[src/rtl/muldiv_unit.sv]
// ============================================================================
// Module   : muldiv_unit
// Purpose  : Iterative RV32M multiply/divide unit (shift-add / restoring).
// Revision : 1.0
// ============================================================================
`default_nettype none

module muldiv_unit #(
    parameter int XLEN = 32
) (
    input  logic            clk,
    input  logic            rst,
    input  logic            start,
    input  logic            flush,
    input  logic [2:0]      funct3,
    input  logic [XLEN-1:0] a,
    input  logic [XLEN-1:0] b,
    output logic            busy,
    output logic            done,
    output logic [XLEN-1:0] result
);

    localparam int            c_CW   = $clog2(XLEN);
    localparam logic [c_CW-1:0] c_LAST = c_CW'(XLEN - 1);

    localparam logic [1:0] S_IDLE = 2'd0;
    localparam logic [1:0] S_CALC = 2'd1;
    localparam logic [1:0] S_DONE = 2'd2;

    logic [1:0]      r_state, w_state_nxt;
    logic [c_CW-1:0] r_cnt;
    logic [2:0]      r_op;
    logic            r_neg_q, r_neg_r;
    logic [XLEN-1:0] r_hi, r_lo, r_opd, r_result;

    // Operand decode at accept time
    logic            w_is_div, w_a_sgn, w_b_sgn, w_a_neg, w_b_neg;
    logic [XLEN-1:0] w_a_mag, w_b_mag, w_special_res;
    logic            w_div0, w_ovf, w_special;

    assign w_is_div = funct3[2];
    assign w_a_sgn  = (funct3 != 3'b011) && (funct3 != 3'b101) && (funct3 != 3'b111);
    assign w_b_sgn  = (funct3 == 3'b000) || (funct3 == 3'b001) ||
                      (funct3 == 3'b100) || (funct3 == 3'b110);
    assign w_a_neg  = w_a_sgn & a[XLEN-1];
    assign w_b_neg  = w_b_sgn & b[XLEN-1];
    assign w_a_mag  = w_a_neg ? (~a + 1'b1) : a;
    assign w_b_mag  = w_b_neg ? (~b + 1'b1) : b;

    assign w_div0    = w_is_div && (b == '0);
    assign w_ovf     = w_is_div && !funct3[0] && (a == {1'b1, {(XLEN-1){1'b0}}}) && (b == '1);
    assign w_special = w_div0 | w_ovf;
    assign w_special_res = w_div0 ? (funct3[1] ? a : '1)
                                  : (funct3[1] ? '0 : {1'b1, {(XLEN-1){1'b0}}});

    // One iteration: {r_hi,r_lo} is the product shifter or remainder/quotient pair
    logic [XLEN-1:0] w_addend, w_diff, w_hi_nxt, w_lo_nxt;
    logic [XLEN:0]   w_sum, w_shift;
    logic            w_ge;

    assign w_addend = r_lo[0] ? r_opd : '0;
    assign w_sum    = {1'b0, r_hi} + {1'b0, w_addend};
    assign w_shift  = {r_hi, r_lo[XLEN-1]};
    assign w_ge     = (w_shift >= {1'b0, r_opd});
    assign w_diff   = w_shift[XLEN-1:0] - r_opd;

    always_comb begin
        w_hi_nxt = r_hi;
        w_lo_nxt = r_lo;
        if (r_op[2]) begin
            w_hi_nxt = w_ge ? w_diff : w_shift[XLEN-1:0];
            w_lo_nxt = {r_lo[XLEN-2:0], w_ge};
        end else begin
            w_hi_nxt = w_sum[XLEN:1];
            w_lo_nxt = {w_sum[0], r_lo[XLEN-1:1]};
        end
    end

    // Sign restoration applied on the final iteration's values
    logic [2*XLEN-1:0] w_prod, w_prod_s;
    logic [XLEN-1:0]   w_quo_s, w_rem_s, w_final;

    assign w_prod   = {w_hi_nxt, w_lo_nxt};
    assign w_prod_s = r_neg_q ? (~w_prod + 1'b1) : w_prod;
    assign w_quo_s  = r_neg_q ? (~w_lo_nxt + 1'b1) : w_lo_nxt;
    assign w_rem_s  = r_neg_r ? (~w_hi_nxt + 1'b1) : w_hi_nxt;
    assign w_final  = r_op[2] ? (r_op[1] ? w_rem_s : w_quo_s)
                              : ((r_op[1:0] == 2'b00) ? w_prod_s[XLEN-1:0]
                                                      : w_prod_s[2*XLEN-1:XLEN]);

    always_ff @(posedge clk) begin
        if (rst) r_state <= S_IDLE;
        else     r_state <= w_state_nxt;
    end

    always_comb begin
        w_state_nxt = r_state;
        case (r_state)
            S_IDLE:  if (start) w_state_nxt = w_special ? S_DONE : S_CALC;
            S_CALC:  if (r_cnt == c_LAST) w_state_nxt = S_DONE;
            S_DONE:  w_state_nxt = S_IDLE;
            default: w_state_nxt = S_IDLE;
        endcase
        if (flush) w_state_nxt = S_IDLE;
    end

    always_comb begin
        busy = (r_state == S_CALC) || (r_state == S_DONE);
        done = (r_state == S_DONE);
    end

    always_ff @(posedge clk) begin
        if (rst) begin
            r_cnt    <= '0;
            r_op     <= '0;
            r_neg_q  <= 1'b0;
            r_neg_r  <= 1'b0;
            r_hi     <= '0;
            r_lo     <= '0;
            r_opd    <= '0;
            r_result <= '0;
        end else if (flush) begin
            r_cnt <= '0;
        end else begin
            case (r_state)
                S_IDLE: if (start) begin
                    r_op    <= funct3;
                    r_neg_q <= w_a_neg ^ w_b_neg;
                    r_neg_r <= w_a_neg;
                    r_cnt   <= '0;
                    r_hi    <= '0;
                    r_opd   <= w_is_div ? w_b_mag : w_a_mag;
                    r_lo    <= w_is_div ? w_a_mag : w_b_mag;
                    if (w_special) r_result <= w_special_res;
                end
                S_CALC: begin
                    r_hi  <= w_hi_nxt;
                    r_lo  <= w_lo_nxt;
                    r_cnt <= r_cnt + 1'b1;
                    if (r_cnt == c_LAST) r_result <= w_final;
                end
                default: ;
            endcase
        end
    end

    assign result = r_result;

endmodule

`default_nettype wire

[config.mk]
export PLATFORM = asap7
export DESIGN_NAME = muldiv_unit
export DESIGN_NICKNAME = d
export VERILOG_FILES = /design/src/rtl/muldiv_unit.sv
export SDC_FILE = /design/constraint.sdc
export NUM_CORES = 1
export LEC_CHECK = 0
export BUFFER_PORTS_ARGS = -buffer_cell BUFx4_ASAP7_75t_R
export CAP_MARGIN = 30
export CORE_MARGIN = 1
export CORE_UTILIZATION = 59
export CORNER = BC
export DETAILED_ROUTE_END_ITERATION = 10
export GPL_ROUTABILITY_DRIVEN = 0
export PLACE_DENSITY_LB_ADDON = 0.1
export SKIP_LAST_GASP = 1
export SLEW_MARGIN = 20
export SYNTH_ARGS = -nofsm -noshare
export SYNTH_HDL_FRONTEND = slang
export SYNTH_SLANG_ARGS = --single-unit
[constraint.sdc]
# times in ps, capacitances in fF
create_clock -name clk -period 650 [get_ports clk]
set_input_delay 97.5 -clock clk [delete_from_list [all_inputs] [get_ports clk]]
set_output_delay 97.5 -clock clk [all_outputs]
set_load 1 [all_outputs]
==> reports/metrics.cfg, run 1 <==
[status]
outcome = finished clean

[sta]
period_minus_slack_ps = 574
fin_skew_ps = 6.59
fmax_ghz = 1.74
slew_headroom_pct = 35.8
worst_pin_slew_ps = 206
drv_slew = 0
setup_viol = 0
grt_setup_unrepaired = false
period_share_pct = 88.4
hold_viol_final = 0
tns_ps = 0
holdWs_ps = 41.4

[grt]
first_global_vias = 24300
grt_pass1_wl_um = 14500
grt_use_total_pct = 18.2
grt_max_degree = 125
gr-total-overflow = 0

[synth]
synth-seq-area-share_pct = 12.6
async_reset_ff_share_pct = 0
syn_avg_cell_area_um2 = 0.116
syn-num-nets = 2859
synth_warnings = 1
yosys_register_bits = 140
synth.distinct_cells = 63
yosys.area_share.adder_pct = 1.06
syn_area_um2 = 323
synth_flop_cell = DFFHQNx1
synth_cells = 2786
synth_compound_area_share_pct = 34.0
synth_simple_gate_area_share_pct = 31.9
synth_comb_area_leader = compound AO/OA/AOI/OAI gates
synthXorXnorAreaFrac_pct = 12.4

[clock_network]
cts_hold_buf = 0
cts_setup_buffers = 0
cts_sinks = 140
cts_buffers = 17
cts_tree = done
clockBufferDepth = 2
cts_root_buf = BUFx8
clk_latency_ps = 63
clkSlewWorstSetupHoldPaths_ps = 12
htree_levels = 4
cts_resized = 0

[worst_setup_path]
critPathSlowestCell = DFFHQNx1
critical_path_class = register to register
cp_top_family = compound AO/OA/AOI/OAI gates
critPathBufInv = 1
worst-r2r-setup-slack_ps = 76
start_kind = register
arrival_ps = 628
critical_path_peak_fanout = 20
crit_required_ps = 703
end_kind = register
cpPeakStageDelay_ps = 72
worstPathCellList = INVx1, AO22x1, AO32x1, AO221x2, AO32x1, OR3x2, AO33x2, OR2x2, AND2x2, AND5x1, OR4x1, OA211x2, AOI211x1, OA21x2
cp_common_cell = AO32x1

[power_and_ir_drop]
p_clk_share_pct = 30.5
p_sw_uw = 588
pwr-share-seq_pct = 23.7
leakage_uw = 0.245
swShare_pct = 36.6
vdd_ir_drop_max_mv = 2.60
comb_power_share_pct = 45.8
intPower_uw = 1020
power.density_mw_per_mm2 = 4850

[floorplan]
core_area_um2 = 542
initial_core_util_pct = 59.6
die-area_um2 = 645
fp-row-count = 86
die_w_um = 25.4
pin_count = 105
fp.dieH_um = 25.4

[place]
port_buffers = 104
hpwl_um = 7680

[route]
vias = 28600
avgRoutedWirePerCell_um = 3.49
postRouteWirelength_um = 10100
postRouteAntennaNets = 0
via_per_inst = 9.89
drtIter0Drc = 749
drc = 0
first_pass_iters = 4

[finish]
area_growth_pct = 2.51
nFillCells = 2932
drive_gt1_share_pct = 43.7
finalNetCount = 2781
n_antenna_cell = 0

[run]
drv_cap = 0

[min_path]
hp-class = register to register

[cell usage after synthesis, types with 101 or more instances]
| cell | number | area share, % |
|---|---|---|
| OA21x2 | 145 | 4.6 |
| OA211x2 | 130 | 4.7 |
| DFFHQNx1 | 140 | 13 |
| NOR2x1 | 110 | 3.0 |
| OR3x1 | 112 | 3.0 |
| NAND2x1 | 159 | 4.3 |
| AND2x2 | 238 | 6.4 |
| AO21x1 | 223 | 6.0 |
| XNOR2x2 | 214 | 11 |
| INVx1 | 141 | 1.9 |
| AND3x1 | 110 | 3.0 |
| OR2x2 | 101 | 2.7 |
| BUFx2 | 189 | 4.3 |
[power by group through the flow]
stage / combinational [µW] / clock [µW] / sequential (µW)
finish: 735 / 491 / 381
global route: 750 / 500 / 382
CTS: 719 / 490 / 382
detailed placement: 716 / 0 / 391
global placement: 712 / 0 / 390
floorplan: 645 / 0 / 367
[worst reg2reg max path, stage by stage (launching register included)]
cell and delay, ps:
DFFHQNx1 72, INVx1 30, AO22x1 32, AO32x1 31, AO221x2 36, AO32x1 69, OR3x2 66, AO33x2 52
OR2x2 26, AND2x2 25, AND5x1 28, OR4x1 29, OA211x2 27, AOI211x1 20, OA21x2 25
[path summary, 6_finish.rpt]
path	startpoint	endpoint	cells after the start
worst min-delay path	result[5]	result[5]	1
worst min register to register	result[5]	result[5]	1
worst max register to register	r_hi[9]	result[14]	14
worst max-delay path	r_hi[9]	result[14]	14
[cells by family after synthesis]
logic type | Yosys count
and+or+nand+nor | 1084
AOI/OAI and AO/OA | 904
buffers and inverters | 383
adders and majority gates | 25
xor gates and xnor gates | 250
DFF | 140
[sequential cells by signal, indices dropped and copies added (netlist names)]
register / count
r_state: 2
r_cnt: 5
result: 32
r_neg_q: 1
r_opd: 32
r_neg_r: 1
r_hi: 32
r_lo: 32
r_op: 3
[placed cells by master, fill, tap and decap left out, types with 41 or more instances in the layout]
| master | count |
|---|---|
| AOI21x1 | 79 |
| OA211x2 | 130 |
| OR4x1 | 60 |
| AOI211x1 | 56 |
| OR2x2 | 101 |
| OAI21x1 | 53 |
| AND4x1 | 62 |
| NAND2x1 | 159 |
| AND2x2 | 238 |
| AND3x1 | 110 |
| XNOR2x2 | 214 |
| OR5x1 | 41 |
| OR3x1 | 112 |
| OA21x2 | 145 |
| DFFHQNx1 | 137 |
| INVx1 | 140 |
| BUFx4 | 104 |
| AO21x1 | 223 |
| NOR2x1 | 110 |
| AO32x1 | 47 |
[layer usage]
layer	GRT usage [%]	vias up	wire, µm
M4	5.52	308	1480
M2	39.9	15600	3200
M3	37.4	2669	4960
M1	-	10100	-
M7	0	-	0
M6	0	0	5
M5	5.57	4	445
[layout make-up]
| class | count | area [µm²] | area share, % |
|---|---|---|---|
| multi-input combinational | 2263 | 256 | 77.4 |
| tap | 172 | 5.02 | 1.52 |
| inverter | 149 | 6.75 | 2.04 |
| timing repair buffer | 137 | 14.3 | 4.33 |
| clock inverter | 6 | 0.510 | 0.154 |
| sequential | 140 | 40.9 | 12.4 |
| clock buffer | 26 | 7.22 | 2.18 |
[through the flow]
step	power [µW]	setup WS, ps	area, µm²	util [%]	std cells
after floorplan	1010	51.6	323	-	2786
after global placement	1100	94.3	322	59.5	2857
after detailed placement	1110	85.8	323	59.6	2858
after CTS	1590	87.1	330	61.0	2890
after global routing	1630	68.9	331	61.1	2893
final	1610	75.7	331	61.1	2893
(Power assumes the default switching activity.)
==> run 2, diff against run 1 <==
--- a/config.mk
+++ b/config.mk
@@ -12,6 +12,7 @@
 export CORNER = BC
 export DETAILED_ROUTE_END_ITERATION = 10
 export GPL_ROUTABILITY_DRIVEN = 0
+export GPL_TIMING_DRIVEN = 0
 export PLACE_DENSITY_LB_ADDON = 0.1
 export SKIP_LAST_GASP = 1
 export SLEW_MARGIN = 20
==> reports/metrics.cfg, run 2 (synthesized netlist as in run 1, its figures left out) <==
[floorplan]
core_area_um2 = 542
fp.dieH_um = 25.4
pin_count = 105
initial_core_util_pct = 59.6
die_w_um = 25.4
fp-row-count = 86
die-area_um2 = 645

[power_and_ir_drop]
p_clk_share_pct = 28.6
pwr-share-seq_pct = 22.1
swShare_pct = 39.1
leakage_uw = 0.261
comb_power_share_pct = 49.2
vdd_ir_drop_max_mv = 2.57
intPower_uw = 993
p_sw_uw = 637
power.density_mw_per_mm2 = 4720
p_total_uw = 1630

[route]
wl_m2_um = 3310
drtIter0Drc = 897
route.m3.wl_um = 5480
postRouteWirelength_um = 11400
postRouteAntennaNets = 0
avgRoutedWirePerCell_um = 3.68
first_pass_iters = 5
via_per_inst = 9.86
drc = 0
vias = 30500
m4_length_um = 1830

[finish]
n_antenna_cell = 0
post-route-util_pct = 63.8
area_growth_pct = 7.08
drive_gt1_share_pct = 47.3
final_cell_mix = 238 x AND2x2, 223 x AO21x1, 214 x XNOR2x2, 186 x BUFx2, 159 x NAND2x1
final_common_cell = AND2x2
finalNetCount = 2979

[clock_network]
cts_tree = done
cts_setup_buffers = 0
cts_buffers = 17
cts_root_buf = BUFx8
htree_levels = 4
cts_sinks = 140
clk_latency_ps = 65
clockBufferDepth = 2
clkSlewWorstSetupHoldPaths_ps = 10
cts_hold_buf = 0

[sta]
fin_skew_ps = 6.36
setup_viol = 0
worst_pin_slew_ps = 94.3
tns_ps = 0
period_minus_slack_ps = 628
period_share_pct = 96.7
drv_slew = 0
holdWs_ps = 41.1
grt_setup_unrepaired = false
slew_headroom_pct = 70.5
hold_viol_final = 0
fmax_ghz = 1.59

[worst_setup_path]
cp_top_family = buffers and inverters
crit_required_ps = 704
critPathSlowestCell = DFFHQNx1
worstPathCellList = BUFx3, BUFx3, BUFx2, BUFx3, OR2x2, FAx1, INVx1, OR4x1, OA21x2, AO32x1, BUFx2, AO21x1, BUFx2, AO21x1, XNOR2x2, OAI22x1, AND3x1, BUFx4f, AND3x2, AND5x1, AO211x2, OA211x2, OA21x2
critPathBufInv = 8
arrival_ps = 682
end_kind = register
start_kind = register
critical_path_class = register to register
critical_path_peak_fanout = 28
cpPeakStageDelay_ps = 37

[grt]
grt_max_degree = 29
first_global_vias = 26100
gr-total-overflow = 0
grt_use_total_pct = 20.6
grt_pass1_wl_um = 16000

[min_path]
hp-class = register to register

[place]
hpwl_um = 9270
port_buffers = 103

[status]
outcome = finished clean

[run]
drv_cap = 0

-- run 2: changes by cell type in the layout (fill, tap and decap cells not counted), sizes merged --
cell / delta
INV: +6
BUF: +191
CKINVDC: +1
-- run 2: final cells by class --
cell class | count | area, µm²
multi-input cells | 2263 | 256
fillers | 2995 | 196
flip-flops and latches | 140 | 40.8
plain buffers | 232 | 18.9
repair buffers | 103 | 10.5
inverters | 149 | 6.74
clock buffers | 19 | 5.98
well taps | 172 | 5.02
clock inverters | 13 | 1.49
-- run 2: metal layers --
metal	part of all wire (%)	track usage, %
M2	29	41.9
M3	48	42.3
M4	16	7.72
M5	5.6	7.33
M6	0.48	0.602
M7	0.44	0.859
-- run 2: worst register-to-register path, delay by kind of cell (launching register included) --
family                   cells  stage delay (ps)
buffers and inverters        8              207
AO/OA/AOI/OAI                8              175
AND/OR/NAND/NOR              5              151
flip-flops                   1               37
XOR/XNOR                     1               26
adder cells (fa/ha/maj)      1               23
-- run 2: power by group through the flow --
| stage | Combinational (µW) | Sequential [µW] | Clock [µW] |
|---|---|---|---|
| after global routing | 814 | 362 | 476 |
| final | 803 | 361 | 467 |
| after floorplan | 645 | 367 | 0 |
| after global placement | 778 | 370 | 0 |
| after detailed placement | 782 | 370 | 0 |
| after CTS | 784 | 361 | 464 |
-- run 2: final timing paths --
path	from	end	slack, ps	cells past startpoint
hold / removal	result[11]	result[11]	41	1
setup / recovery	r_lo[0]	result[27]	22	23
setup reg to reg	r_lo[0]	result[27]	22	23
hold reg to reg	result[11]	result[11]	41	1
-- run 2: timing repair --
action,CTS,global route
cloned,0,0
gates resized for setup,0,1
endpoints found under the setup margin,20,2
-- run 2: metrics by stage --
step,std cells,area [µm²],setup WS [ps]
final,3091,346,21.7
after global routing,3091,346,12.8
after CTS,3091,346,12.0
after detailed placement,3061,338,-39.1
after floorplan,2786,323,51.6
after global placement,3061,338,-35.4
